<file path="src/rtl/alu_pkg.sv">
// Shared constants, types and helpers for the pipelined ALU writeback/forwarding slice.
package alu_pkg;

  // Datapath geometry
  localparam int DW   = 32;
  localparam int AW   = 4;
  localparam int NREG = 2 ** AW;

  // Bit positions inside a 4-bit nzcv vector
  localparam int NZCV_N = 3;
  localparam int NZCV_Z = 2;
  localparam int NZCV_C = 1;
  localparam int NZCV_V = 0;

  // Opcodes at or above this value only update flags and never write a register
  localparam logic [3:0] OPC_FLAGS_ONLY_MIN = 4'b1000;

  // One instruction held in the writeback pipeline register
  typedef struct packed {
    logic          we;
    logic [AW-1:0] rd;
    logic [DW-1:0] data;
    logic [3:0]    nzcv;
  } wb_entry_t;

  // True when the opcode belongs to the compare/test class
  function automatic logic is_flags_only(input logic [3:0] opcode);
    return opcode >= OPC_FLAGS_ONLY_MIN;
  endfunction

  // True when a valid register-writing producer targets the given source register
  function automatic logic addr_hit(input logic          valid,
                                    input logic          we,
                                    input logic [AW-1:0] rd,
                                    input logic [AW-1:0] rs);
    return valid & we & (rd == rs);
  endfunction

endpackage

</file>
<file path="src/rtl/alu_regfile.sv">
// Architectural register file: one synchronous write port, two asynchronous read ports.
module alu_regfile
  import alu_pkg::*;
(
  input  logic          clk,
  input  logic          rst_n,
  input  logic          we,
  input  logic [AW-1:0] waddr,
  input  logic [DW-1:0] wdata,
  input  logic [AW-1:0] raddr1,
  input  logic [AW-1:0] raddr2,
  output logic [DW-1:0] rdata1,
  output logic [DW-1:0] rdata2
);

  logic [DW-1:0] mem [NREG];

  // Clear every entry on reset, otherwise write the committed result
  always_ff @(posedge clk or negedge rst_n) begin
    if (!rst_n) begin
      for (int i = 0; i < NREG; i++) begin
        mem[i] <= '0;
      end
    end else if (we) begin
      mem[waddr] <= wdata;
    end
  end

  // Raw reads; same-cycle write visibility is handled by the bypass in the parent
  always_comb begin
    rdata1 = mem[raddr1];
    rdata2 = mem[raddr2];
  end

endmodule

</file>
<file path="src/rtl/wb_forward_unit.sv">
// Writeback register, register-file/flag commit and operand/flag bypass back to execute.
module wb_forward_unit
  import alu_pkg::*;
(
  input  logic          clk,
  input  logic          rst_n,
  input  logic          ex_valid,
  input  logic [DW-1:0] ex_result,
  input  logic          ex_is_write,
  input  logic [3:0]    ex_nzcv,
  input  logic [AW-1:0] ex_rd,
  input  logic          id_valid,
  input  logic [AW-1:0] id_rs1,
  input  logic [AW-1:0] id_rs2,
  output logic [DW-1:0] rdata1,
  output logic [DW-1:0] rdata2,
  output logic [DW-1:0] dep,
  output logic          depi,
  output logic [3:0]    nzcv_old,
  output logic          wb_valid,
  output logic [AW-1:0] wb_rd,
  output logic [DW-1:0] wb_data
);

  wb_entry_t     wb_q;
  logic          wb_valid_q;
  logic [3:0]    flag_q;
  logic [DW-1:0] rf_rdata1;
  logic [DW-1:0] rf_rdata2;
  logic          rf_we;

  assign rf_we = wb_valid_q & wb_q.we;

  alu_regfile u_regfile (
    .clk    (clk),
    .rst_n  (rst_n),
    .we     (rf_we),
    .waddr  (wb_q.rd),
    .wdata  (wb_q.data),
    .raddr1 (id_rs1),
    .raddr2 (id_rs2),
    .rdata1 (rf_rdata1),
    .rdata2 (rf_rdata2)
  );

  // Capture the execute result; fields hold while execute is idle so only valid drops
  always_ff @(posedge clk or negedge rst_n) begin
    if (!rst_n) begin
      wb_valid_q <= 1'b0;
      wb_q       <= '0;
    end else begin
      wb_valid_q <= ex_valid;
      if (ex_valid) begin
        wb_q.we   <= ex_is_write;
        wb_q.rd   <= ex_rd;
        wb_q.data <= ex_result;
        wb_q.nzcv <= ex_nzcv;
      end
    end
  end

  // Flags retire for every valid instruction, compare/test class included
  always_ff @(posedge clk or negedge rst_n) begin
    if (!rst_n) begin
      flag_q <= 4'b0000;
    end else if (wb_valid_q) begin
      flag_q <= wb_q.nzcv;
    end
  end

  // Operand bypass: execute result (port 1 only), then WB entry, then register file
  always_comb begin
    rdata1 = rf_rdata1;
    rdata2 = rf_rdata2;
    if (addr_hit(ex_valid, ex_is_write, ex_rd, id_rs1)) begin
      rdata1 = ex_result;
    end else if (addr_hit(wb_valid_q, wb_q.we, wb_q.rd, id_rs1)) begin
      rdata1 = wb_q.data;
    end
    if (addr_hit(wb_valid_q, wb_q.we, wb_q.rd, id_rs2)) begin
      rdata2 = wb_q.data;
    end
  end

  // Operand-2 forward from execute plus youngest-first flag bypass
  always_comb begin
    depi     = id_valid & addr_hit(ex_valid, ex_is_write, ex_rd, id_rs2);
    dep      = depi ? ex_result : '0;
    nzcv_old = ex_valid ? ex_nzcv : (wb_valid_q ? wb_q.nzcv : flag_q);
  end

  assign wb_valid = wb_valid_q;
  assign wb_rd    = wb_q.rd;
  assign wb_data  = wb_q.data;

endmodule

</file>
<file path="config.mk">
export PLATFORM = ihp-sg13g2
export DESIGN_NAME = wb_forward_unit
export DESIGN_NICKNAME = d
export VERILOG_FILES = /design/src/rtl/alu_pkg.sv /design/src/rtl/alu_regfile.sv /design/src/rtl/wb_forward_unit.sv
export SDC_FILE = /design/constraint.sdc
export NUM_CORES = 1
export LEC_CHECK = 0
export BUFFER_PORTS_ARGS = -buffer_cell sg13g2_buf_2
export CORE_MARGIN = 20
export CORE_UTILIZATION = 51
export CTS_CLUSTER_DIAMETER = 80
export DETAILED_ROUTE_END_ITERATION = 10
export GPL_TIMING_DRIVEN = 0
export PLACE_DENSITY_LB_ADDON = 0.25
export SLEW_MARGIN = 30
export SYNTH_ARGS = -nofsm -noshare
export SYNTH_HDL_FRONTEND = slang
export SYNTH_SLANG_ARGS = --single-unit
</file>
<file path="constraint.sdc">
create_clock -name clk -period 1.2 [get_ports clk]
set_input_delay 0.06 -clock clk [delete_from_list [all_inputs] [get_ports clk]]
set_output_delay 0.06 -clock clk [all_outputs]
set_load 0.02 [all_outputs]
</file>
# Yosys cells after proc, flatten, opt, wreduce, memory -nomap -nowiden
# Cells that the tools add are included.
[word_totals]
reg_bits = 558
inputBits = 53
output_inout_bits = 138
elab_cells = 56
[classes]
magnitude_cmp = 4
eq_ne = 4
muxes = 15
bitwise_logic = 10
reduce_logical = 1
[ops]
columns = ["op", "n"]
rows = [
  ["512-bit bitwise mux", 1],
  ["32-bit two-way mux", 9],
  ["32-bit binary-select mux with 4-bit select", 2],
  ["32-bit demux with 4-bit select", 1],
  ["4-bit equality test", 4],
  ["5-bit >= comparator, second input constant", 3],
  ["4-bit inverter with 5-bit output", 3],
  ["4-bit two-way mux", 2],
  ["1-bit bitwise AND", 7],
  ["5-bit by 1-bit less-than comparator with 1-bit output, second input constant", 1],
  ["1-bit logical AND", 1],
]

# Longest topological paths before layout
# Gate-level depths: netlist (run 1).
[logic_depth]
word_depth = 6
ltp_mapped = 9
mapped_depth_nobuf = 5

# Cells and area by module
# From an unflattened synthesis (run 1), not the netlist that was laid out.
[unflattened]
hier_cells = 2039
area_unflattened_um2 = 56426.6
[modules_own_cells]
columns = ["mod", "n_inst", "cells_each", "area_per_inst_um2", "seq_area_each_um2"]
rows = [
  ["alu_regfile", 1, 1730, 50284.9, 25082.3],
  ["wb_forward_unit", 1, 309, 6141.7, 2253.5],
]

# Worst setup path before layout (run 1)
# Ideal clock, no wire load.
[synth_path]
path_kind = "flip-flop to output port"
start = "register wb_valid_q, in the netlist wb_valid"
end = "output port rdata1[10]"
t_arrival_ns = 1.109
required_time_ns = 1.140
setup_slack_ns = 0.031
stages_incl_launch_ff = 10
path_buffers = 4
cell_sequence = "dfrbpq_1 buf_8 nand2_2 buf_4 nor2_2 a22oi_1 buf_4 buf_4 and2_1 a221oi_1"
[synth_via]
elab_chain_len = 4
[synth_lines]
columns = ["item", "line", "source"]
rows = [
  ["from (decl)", "wb_forward_unit.sv:26", "logic wb_valid_q;"],
  ["from (signal assigned)", "wb_forward_unit.sv:52", "wb_valid_q <= ex_valid;"],
  ["1-bit bitwise AND (2 in series)", "alu_pkg.sv:36", "return valid & we & (rd == rs);"],
  ["32-bit two-way mux", "wb_forward_unit.sv:77", "end else if (addr_hit(wb_valid_q, wb_q.we, wb_q.rd, id_rs1)) begin"],
  ["32-bit two-way mux", "wb_forward_unit.sv:75", "if (addr_hit(ex_valid, ex_is_write, ex_rd, id_rs1)) begin"],
  ["to (decl)", "wb_forward_unit.sv:15", "output logic [DW-1:0] rdata1,"],
]
# No other way between the ends.

# Worst setup path after layout (run 1)
[layout_path]
start = "register wb_q (netlist bit wb_rd[2])"
end = "output port rdata1[4]"
[layout_via]
elab_chain_len = 4
[layout_lines]
columns = ["item", "line", "source"]
rows = [
  ["from (decl)", "wb_forward_unit.sv:25", "wb_entry_t wb_q;"],
  ["4-bit equality test", "alu_pkg.sv:36", ""],
  ["1-bit bitwise AND", "alu_pkg.sv:36", ""],
  ["32-bit two-way mux", "wb_forward_unit.sv:77", ""],
  ["32-bit two-way mux", "wb_forward_unit.sv:75", ""],
]
# No other way between the ends.

==> impl_metrics.csv, run 1 <==
group,metric,value,unit
layout,diodes,0,
worst_setup_path,cp-end-kind,"primary output",
sta,drv_slew,0,
die,die_area,0.140,mm²
sta,worstMarginPinSlew,0.643,ns
die,rows,87,
sta,drv_fanout,1,
synthesis,yosysTopAreaCell,"dfrbpq_1",
sta,rsz0062_at_grt,"yes",
sta,postLayoutSetupSlackWorst,-0.653,ns
synthesis,syn-num-nets,2268,
power_and_ir_drop,ir_drop,19200,µV
cts,cts_root_buf,"buf_16",
detailed_routing,avgViaCountPerCell,8.23,
placement,hpwl,130000,µm
hold_path,holdCritPathClass,"in2reg",
cts,htreeDepth,4,
synthesis,synthMuxAreaShare,0.359,
hold_path,holdPathStages,5,
synthesis,synth.distinct_cells,30,
layout,utilization,0.654,
die,taps,0,
synthesis,ys_seq_area_frac,0.479,
global_route,grt_pass1_vias,23849,
synthesis,syn_avg_cell_area,25.8,µm²
global_route,antenna_found_initial,1,
die,coreArea,0.110,mm²
sta,max_slew_margin,0.744,
power_and_ir_drop,p_leak,3170,nW
hold_path,whs_endpoint,"wb_data[19]",
hold_path,hold_start,"ex_valid",
worst_setup_path,crit_required,1.14,ns
layout,fin_nets,2982,
synthesis,synth_comb_area_leader,"multiplexers",
detailed_routing,drt_wl_total,175000,µm
worst_setup_path,r2r-start,"wb_rd[3]",
synthesis,synthesis.area,0.0570,mm²
run_status,violations,"max-fanout violations, negative setup slack",
synthesis,synth_compound_gate_area_share,0.0370,
detailed_routing,drtIter0Drc,2226,
detailed_routing,num_vias,24195,
cts,clk_latency,0.35,ns
sta,fin_tns_setup,-193.12,ns
global_route,grt_use_total,0.156,
global_route,grt_max_degree,17,
cts,cts_buffers,88,
die,fp.dieW,374,µm
worst_setup_path,critical_path_class,"reg2out",
worst_setup_path,reg2reg_to,"u_regfile.mem[137]",
power_and_ir_drop,sw_frac_of_total,0.207,
detailed_routing,firstDrtPassIters,7,
die,die_h,374,µm
power_and_ir_drop,comb_power_share,0.181,
sta,hold_viol,0,
detailed_routing,drc,0,
global_route,grt_pass1_wl,235000,µm
worst_setup_path,r2r_slack,-0.44,ns
detailed_routing,route.metal3.wl,76600,µm
power_and_ir_drop,pwr-share-seq,0.537,
sta,fmax,540,MHz
placement,globalplace.congestion,0.539,
cts,cts_tree,"built",
synthesis,synth_top_area_share,0.479,
cts,clockBufferDepth,3,
synthesis,yosys_warnings,1,
run_status,status,"finished with violations",
placement,io_buffers,182,
synthesis,synth.area.top_cells,"dfrbpq_1, mux2_1, mux4_1, buf_8, o21ai_1",
layout,area_delta_synth_final,25.9,%
die,ios,191,
detailed_routing,wl_metal4,14600,µm
run,maxCapViolations,0,
worst_setup_path,reg2reg_depth,14,
power_and_ir_drop,internal_power,0.0503,W
sta,fin_skew,0.00983,ns
layout,layout-drive-gt1-share,0.237,
synthesis,synth_cells,2215,
worst_setup_path,cp_max_fo,8,
sta,setup_viol,748,
detailed_routing,wl_per_cell,59.6,µm
cts,clock-sinks,558,
synthesis,synth-main-ff-cell,"dfrbpq_1",
sta,period_minus_slack,1.85,ns
synthesis,synthXorXnorAreaFrac,0.00407,
die,initial_core_util,0.519,
worst_setup_path,critPathLaunchType,"flop",
synthesis,yosys.area_share.simple,0.0400,
synthesis,postSynthRegisterBits,558,
cts,path_clk_slew,0.03,ns
detailed_routing,antenna_left,0,
power_and_ir_drop,p_switching,0.0132,W
worst_setup_path,cp.arrival,1.79,ns
sta,fin_crit_sh,1.54,
power_and_ir_drop,powerDensity,884,mW/mm²
global_route,overflow,0,
power_and_ir_drop,pwr-share-clk,0.281,
detailed_routing,metal2_length,83600,µm
[final cells by class]
type / count / area [µm²]
Fill cell: 4533 / 38000
Buffer: 294 / 5090
Inverter: 34 / 191
Timing Repair Buffer: 633 / 9550
Clock inverter: 4 / 32.7
Clock buffer: 97 / 4400
Sequential cell: 558 / 27300
Multi-Input combinational cell: 1320 / 25200
[metrics by stage]
| step | total power [W] | setup WS, ns | hold WS [ns] | area [µm²] | cells |
|---|---|---|---|---|---|
| after floorplan | 0.0407 | 0.0313 | 0.0922 | 57000 | 2215 |
| after global placement | 0.0443 | -6.02 | 0.172 | 58700 | 2397 |
| after detailed placement | 0.0444 | -1.76 | 0.172 | 61000 | 2719 |
| after CTS | 0.0626 | -0.672 | 0.0835 | 69600 | 2904 |
| after global routing | 0.0648 | -0.805 | 0.124 | 71800 | 2940 |
| final | 0.0635 | -0.653 | 0.158 | 71800 | 2940 |
[cell usage after synthesis, types with 5 or more instances]
master,number
o21ai_1,129
nor2_1,37
nand2_1,66
a221oi_1,64
xor2_1,12
nor3_1,5
dfrbpq_1,558
buf_2,47
nor2_2,7
inv_1,33
buf_4,39
buf_8,89
nand2b_1,66
mux2_1,592
buf_1,118
mux4_1,256
buf_16,10
and2_1,64
[routing by layer]
layer,vias up,part of all wire,track usage
Metal1,10438,-,-
Metal2,12294,0.48,0.367
Metal3,1420,0.44,0.247
Metal4,43,0.083,0.0221
Metal5,-,0.0024,0.000600
[timing repair]
action / in CTS / in global routing
setup endpoints to repair: 739 / 774
hold buffers: 42 / 0
pin swaps: 59 / 20
gates cloned: 0 / 0
hold endpoints to repair: 42 / 0
setup buffers: 48 / 42
resized for setup: 385 / 185
[cell usage in the layout (no fill, tap or decap), types with 33 or more instances in the layout]
cell,count
a221oi_1,64
and2_1,61
buf_1,345
buf_16,208
buf_2,221
buf_4,54
buf_8,154
dfrbpq_1,554
dlygate4sd3_1,42
inv_1,33
mux2_1,574
mux4_1,256
nand2_1,66
nand2b_1,65
nor2_1,33
o21ai_1,129
[logic make-up (layout without fill, tap and decap cells)]
logic type	count (synthesis)	in the layout
compound gates	194	194
buf+inv	337	1062
xor+xnor	16	16
flops	558	558
mux	848	848
simple gates	262	262
[how the worst max path moves through the flow]
stage,slack [ns],startpoint,cells past startpoint,endpoint
after floorplan,0.03,wb_valid,9,rdata1[10]
after global placement,-6.02,rst_n,1,u_regfile.mem[283]
after detailed placement,-1.76,id_rs1[1],13,rdata1[20]
after CTS,-0.67,wb_rd[3],10,rdata1[11]
after global routing,-0.81,wb_rd[3],10,rdata1[11]
final,-0.65,wb_rd[2],9,rdata1[4]
[power groups by stage]
stage / sequential (W) / combinational (W) / clock [W]
6_report: 0.0341 / 0.0115 / 0.0179
4_1_cts: 0.0339 / 0.0110 / 0.0177
5_1_grt: 0.0344 / 0.0121 / 0.0183
2_1_floorplan: 0.0332 / 0.00752 / 0
3_5_place_dp: 0.0341 / 0.0103 / 0
3_3_place_gp: 0.0346 / 0.00973 / 0
[worst max-delay path: stages (launching register included)]
cell	delay, ns
dfrbpq_2	0.22
xor2_1	0.12
nor3_2	0.12
a22oi_1	0.10
buf_4	0.12
buf_4	0.10
buf_16	0.09
and2_1	0.07
a221oi_1	0.31
buf_2	0.20
[flip-flops by register name (all words and copies together), names as in the netlist]
name and count:
wb_valid 1, wb_data 32, u_regfile.mem 512, wb_q 5
wb_rd 4, flag_q 4
No activity file was read; power rests on OpenSTA's default activity.
==> run 2, diff against run 1 <==
Settings changed: CORE_UTILIZATION 51 to 60.
==> run 2 against run 1 <==
  * The run still ends with max-fanout violations, negative setup slack unresolved
  * Count of clock-buffer cells in the layout up 1
  * Routed wire length down 0.70%
  * Utilization up 11 points
  * Sequential power about the same
  * Via count up 1.7%
  * Combinational power about the same
  * Design area down 0.80%
  * First-iteration DRC count up 12%
  * Largest cell class unchanged
==> impl_metrics.csv, run 2 (same netlist as run 1, synthesis figures left out) <==
group,metric,value,unit
layout,finalNonFillerCells,2945,
sta,fin_tns_setup,-96.76,ns
sta,fmax,552,MHz
cts,htreeDepth,4,
detailed_routing,firstDrtPassIters,5,
layout,largest_register_ffs,512,
global_route,top_usage_layer,"Metal2",
global_route,overflow,0,
layout,layout-drive-gt1-share,0.234,
worst_setup_path,path_buf_inv,6,
worst_setup_path,critical_path_class,"reg2out",
sta,max_slew_margin,0.755,
sta,rsz0062_at_grt,"yes",
worst_setup_path,cp-end-kind,"primary output",
sta,fin_crit_sh,1.51,
cts,clockBufferDepth,3,
detailed_routing,avgViaCountPerCell,8.36,
die,taps,0,
sta,hold_ws,0.138,ns
cts,cts_tree,"built",
detailed_routing,wl_per_cell,59.1,µm
worst_setup_path,cp.arrival,1.75,ns
die,rows,80,
cts,cts_buffers,88,
detailed_routing,drt_wl_total,174000,µm
detailed_routing,drtIter0Drc,2500,
sta,period_minus_slack,1.81,ns
sta,drv_fanout,1,
sta,drv_slew,0,
sta,setup_viol,600,
sta,hold_viol,0,
sta,worstMarginPinSlew,0.615,ns
global_route,grt_use_total,0.177,
die,coreArea,0.0932,mm²
detailed_routing,antenna_left,0,
global_route,grt_pass1_vias,23757,
worst_setup_path,cp_cell_sequence,"buf_16 -> buf_2 -> xnor2_1 -> nand3_1 -> nor3_2 -> buf_8 -> buf_16 -> buf_16 -> mux2_2 -> buf_8",
power_and_ir_drop,ir_drop,11600,µV
layout,fillers,3115,
sta,fin_skew,0.0162,ns
cts,clock-sinks,558,
detailed_routing,drc,0,
layout,top_register,"u_regfile.mem",
run_status,violations,"max-fanout violations, negative setup slack",
layout,diodes,0,
die,ios,191,
placement,place_inst,2716,
global_route,grt_max_degree,17,
placement,io_buffers,182,
cts,clk_latency,0.34,ns
cts,path_clk_slew,0.03,ns
die,initial_core_util,0.612,
die,die_area,0.121,mm²
layout,final_common_cell,"mux2_1",
global_route,grt_pass1_wl,232000,µm
layout,utilization,0.765,
hold_path,holdCritPathClass,"in2reg",
power_and_ir_drop,powerDensity,895,mW/mm²
layout,layout_common_cells,"mux2_1, dfrbpq_1, buf_1",
placement,globalplace.congestion,0.553,
die,fp.dieW,348,µm
worst_setup_path,crit_slowest_cell,"mux2_2",
cts,cts_root_buf,"buf_16",
run_status,status,"finished with violations",
worst_setup_path,cp_max_fo,8,
layout,area_delta_synth_final,24.9,%
global_route,antenna_found_initial,0,
die,die_h,348,µm
global_route,use_metal4,0.0304,
layout,fin_nets,2987,
detailed_routing,num_vias,24608,
worst_setup_path,crit_required,1.14,ns
worst_setup_path,critPathTopFamily,"buffers and inverters",
global_route,gr-usage-metal2,0.420,
power_and_ir_drop,p_leak,2180,nW
worst_setup_path,crit_path_max_incr_delay,0.22,ns
global_route,grtUsagemetal3,0.274,
run,maxCapViolations,0,
worst_setup_path,crit_top_cell,"buf_16",
sta,postLayoutSetupSlackWorst,-0.610,ns
placement,hpwl,126000,µm
worst_setup_path,critPathLaunchType,"flop",
run 2: final timing paths:
| kind | start | to | slack [ns] | cells after the start |
|---|---|---|---|---|
| min | ex_valid | wb_rd[3] | 0.14 | 4 |
| max reg2reg | wb_rd[3] | u_regfile.mem[277] | -0.24 | 11 |
| min in group asynchronous | rst_n | u_regfile.mem[98] | 0.42 | 3 |
| min reg2reg | wb_q[3] | wb_q[3] | 0.32 | 1 |
| max | wb_rd[3] | rdata2[27] | -0.61 | 10 |
| max in group asynchronous | rst_n | u_regfile.mem[48] | -0.03 | 6 |
run 2: repair_timing:
action	4_1_cts	5_1_grt
pin swaps	61	18
setup buffers	38	52
setup endpoints to repair	605	547
hold endpoints to repair	42	0
hold buffers	42	0
gates resized for setup	388	135
run 2: layout make-up:
cell class                      count  area (µm²)  area share
Clock inverter                      3        23.6    0.000331
Inverter                           34         191     0.00267
Buffer                            299        5230      0.0734
Multi-Input combinational cell   1320       25200       0.354
Timing Repair Buffer              633        8830       0.124
Sequential cell                   558       27300       0.384
Clock buffer                       98        4420      0.0621
run 2: report_power, final:
| part | total [W] | internal, W | switching (W) |
|---|---|---|---|
| clock | 0.0179 | 0.0118 | 0.00611 |
| sequential | 0.0342 | 0.0316 | 0.00263 |
| combinational | 0.0116 | 0.00695 | 0.00469 |
| total | 0.0638 | 0.0503 | 0.0134 |
run 2: per-layer routing:
layer	vias up	wire (µm)
Metal1	10426	-
Metal3	1687	74300
Metal4	43	19000
Metal2	12452	80200
Metal5	-	490
run 2: worst min-delay path, stage by stage:
cell and delay, ns:
buf_2 0.07, buf_8 0.09, buf_2 0.10, mux2_1 0.12
run 2: through the flow:
step / area [µm²] / setup WS, ns / total power (W)
3_3_place_gp: 58700 / -5.87 / 0.0442
5_1_grt: 71300 / -0.745 / 0.0650
2_1_floorplan: 57000 / 0.0313 / 0.0407
3_5_place_dp: 61000 / -1.51 / 0.0444
6_report: 71300 / -0.610 / 0.0638
4_1_cts: 69700 / -0.626 / 0.0627
==> run 3, diff against run 2 <==
Settings changed: CORE_MARGIN 20 to 25, PLACE_DENSITY set to 0.81, PLACE_DENSITY_LB_ADDON 0.25 to unset, TNS_END_PERCENT set to 100.
==> run 3 against run 2 <==
  * The flow still finishes with violations (max-fanout violations, negative setup slack)
  * Maximum frequency down 9.2%
  * Non-clock buffer count down 34
  * Clock skew about the same
  * Clock power about the same
  * Global-route usage down 0.54 points
  * Sequential cell count unchanged
  * Total power down 0.50%
  * Critical path type is now in2out
  * Critical endpoint is now rdata1[18]
  * Largest power group unchanged
  * Highest routed layer unchanged
==> impl_metrics.csv, run 3 (same netlist as run 1, synthesis figures left out) <==
group,metric,value,unit
run_status,status,"finished with violations",
run_status,violations,"max-fanout violations, negative setup slack",
detailed_routing,drt_wl_total,175000,µm
cts,clockBufferDepth,3,
power_and_ir_drop,internal_power,0.0501,W
die,rows,81,
die,ios,191,
detailed_routing,avgViaCountPerCell,8.53,
die,coreArea,0.0942,mm²
sta,worstMarginPinSlew,0.624,ns
cts,clock-sinks,558,
worst_setup_path,crit_path_max_incr_delay,0.39,ns
worst_setup_path,critical_path_class,"in2out",
die,taps,0,
detailed_routing,wl_per_cell,60.1,µm
worst_setup_path,cp-end-kind,"primary output",
layout,layout-drive-gt1-share,0.229,
layout,area_delta_synth_final,23.4,%
detailed_routing,firstDrtPassIters,5,
sta,fin_tns_setup,-192.39,ns
detailed_routing,drc,0,
worst_setup_path,critPathLaunchType,"input pin",
global_route,grt_use_total,0.171,
global_route,grt_pass1_vias,24228,
global_route,overflow,0,
power_and_ir_drop,pwr-share-seq,0.539,
layout,final_common_cell,"mux2_1",
layout,finalNonFillerCells,2908,
die,die_area,0.128,mm²
detailed_routing,antenna_left,0,
power_and_ir_drop,comb_power_share,0.181,
cts,cts_root_buf,"buf_16",
worst_setup_path,cp_cell_sequence,"buf_8 -> inv_4 -> buf_16 -> buf_2 -> buf_4 -> buf_4 -> buf_2 -> buf_2 -> o21ai_1 -> a221oi_1 -> buf_2",
power_and_ir_drop,p_leak,2290,nW
layout,layout_common_cells,"mux2_1, dfrbpq_1, buf_1",
sta,drv_slew,0,
worst_setup_path,crit_top_cell,"buf_2",
placement,place_inst,2719,
cts,clk_latency,0.35,ns
hold_path,hold_start,"ex_valid",
power_and_ir_drop,power,0.0635,W
run,maxCapViolations,0,
layout,fin_nets,2952,
die,fp.dieW,358,µm
cts,cts_tree,"built",
sta,drv_fanout,1,
sta,max_slew_margin,0.751,
die,die_h,358,µm
detailed_routing,drtIter0Drc,2674,
cts,htreeDepth,4,
worst_setup_path,crit_required,1.14,ns
die,initial_core_util,0.606,
sta,period_minus_slack,1.99,ns
layout,largest_register_ffs,512,
power_and_ir_drop,powerDensity,901,mW/mm²
power_and_ir_drop,pwr-share-clk,0.279,
placement,io_buffers,182,
layout,utilization,0.748,
detailed_routing,num_vias,24806,
sta,setup_viol,744,
worst_setup_path,cp-startpoint,"id_rs1[0]",
worst_setup_path,r2r-start,"wb_rd[2]",
global_route,grt_pass1_wl,236000,µm
global_route,grt_max_degree,17,
power_and_ir_drop,ir_drop,17300,µV
cts,path_clk_slew,0.03,ns
layout,diodes,0,
sta,postLayoutSetupSlackWorst,-0.795,ns
hold_path,holdCritPathClass,"in2reg",
cts,cts_buffers,87,
sta,fmax,501,MHz
sta,fin_crit_sh,1.66,
power_and_ir_drop,p_switching,0.0133,W
placement,hpwl,127000,µm
layout,final_area,0.0704,mm²
worst_setup_path,cp.arrival,1.93,ns
global_route,antenna_found_initial,0,
power_and_ir_drop,sw_frac_of_total,0.210,
sta,hold_viol,0,
worst_setup_path,cp_max_fo,8,
sta,fin_skew,0.0160,ns
worst_setup_path,crit_slowest_cell,"a221oi_1",
placement,placed_area,0.0610,mm²
layout,top_register,"u_regfile.mem",
placement,globalplace.congestion,0.570,
sta,rsz0062_at_grt,"yes",
[run 3: cell types whose count changed in the layout (fill, tap and decap cells not counted), moves of 4 or more]
cell,before,now
buf_1,355,338
buf_4,51,55
mux2_1,575,579
buf_8,176,165
buf_16,183,172
mux2_2,17,13
[run 3: worst max-delay path, delay by kind of cell]
family                 cells  cell delay [ns]
buffers and inverters      9             1.34
AO/OA/AOI/OAI              2             0.53
[run 3: timing repair]
item / 4_1_cts / 5_1_grt
endpoints found under the setup margin: 673 / 706
pin swaps: 56 / 25
setup buffers: 35 / 21
resized for setup: 397 / 94
hold buffers: 42 / 0
hold endpoints to repair: 42 / 0
[run 3: power groups by stage]
stage	Sequential (W)	Combinational, W	Clock [W]
after CTS	0.0340	0.0111	0.0175
after global placement	0.0345	0.00970	0
after global routing	0.0345	0.0120	0.0182
after detailed placement	0.0341	0.0104	0
after floorplan	0.0332	0.00752	0
final	0.0342	0.0115	0.0177
[run 3: area by class of cell]
type | count | area (µm²)
Sequential cell | 558 | 27300
Clock buffer | 97 | 4400
Clock inverter | 1 | 7.26
Timing Repair Buffer | 597 | 8160
Buffer | 301 | 5100
Multi-Input combinational cell | 1320 | 25200
Fill cell | 3161 | 23800
Inverter | 34 | 191
[run 3: worst paths after layout]
check | endpoint | slack, ns | depth (start not counted)
min in group asynchronous | u_regfile.mem[47] | 0.62 | 4
hold / removal | wb_data[28] | 0.18 | 5
setup / recovery | rdata1[18] | -0.79 | 11
setup reg to reg | u_regfile.mem[101] | -0.58 | 12
hold reg to reg | wb_q[3] | 0.31 | 1
max in group asynchronous | u_regfile.mem[223] | -0.33 | 7
[run 3: stage by stage]
step                      worst slack (ns)  hold WS, ns
after floorplan                     0.0313       0.0922
after global placement               -5.84        0.228
after detailed placement             -1.70        0.230
after CTS                           -0.721       0.0961
after global routing                -0.829        0.121
final                               -0.795        0.185
[run 3: routing by layer]
metal / vias up / global-route usage / wire, µm
Metal1: 10360 / - / -
Metal3: 1909 / 0.278 / 78400
Metal2: 12424 / 0.383 / 74900
Metal5: - / 0.00429 / 1940
Metal4: 113 / 0.0334 / 19600
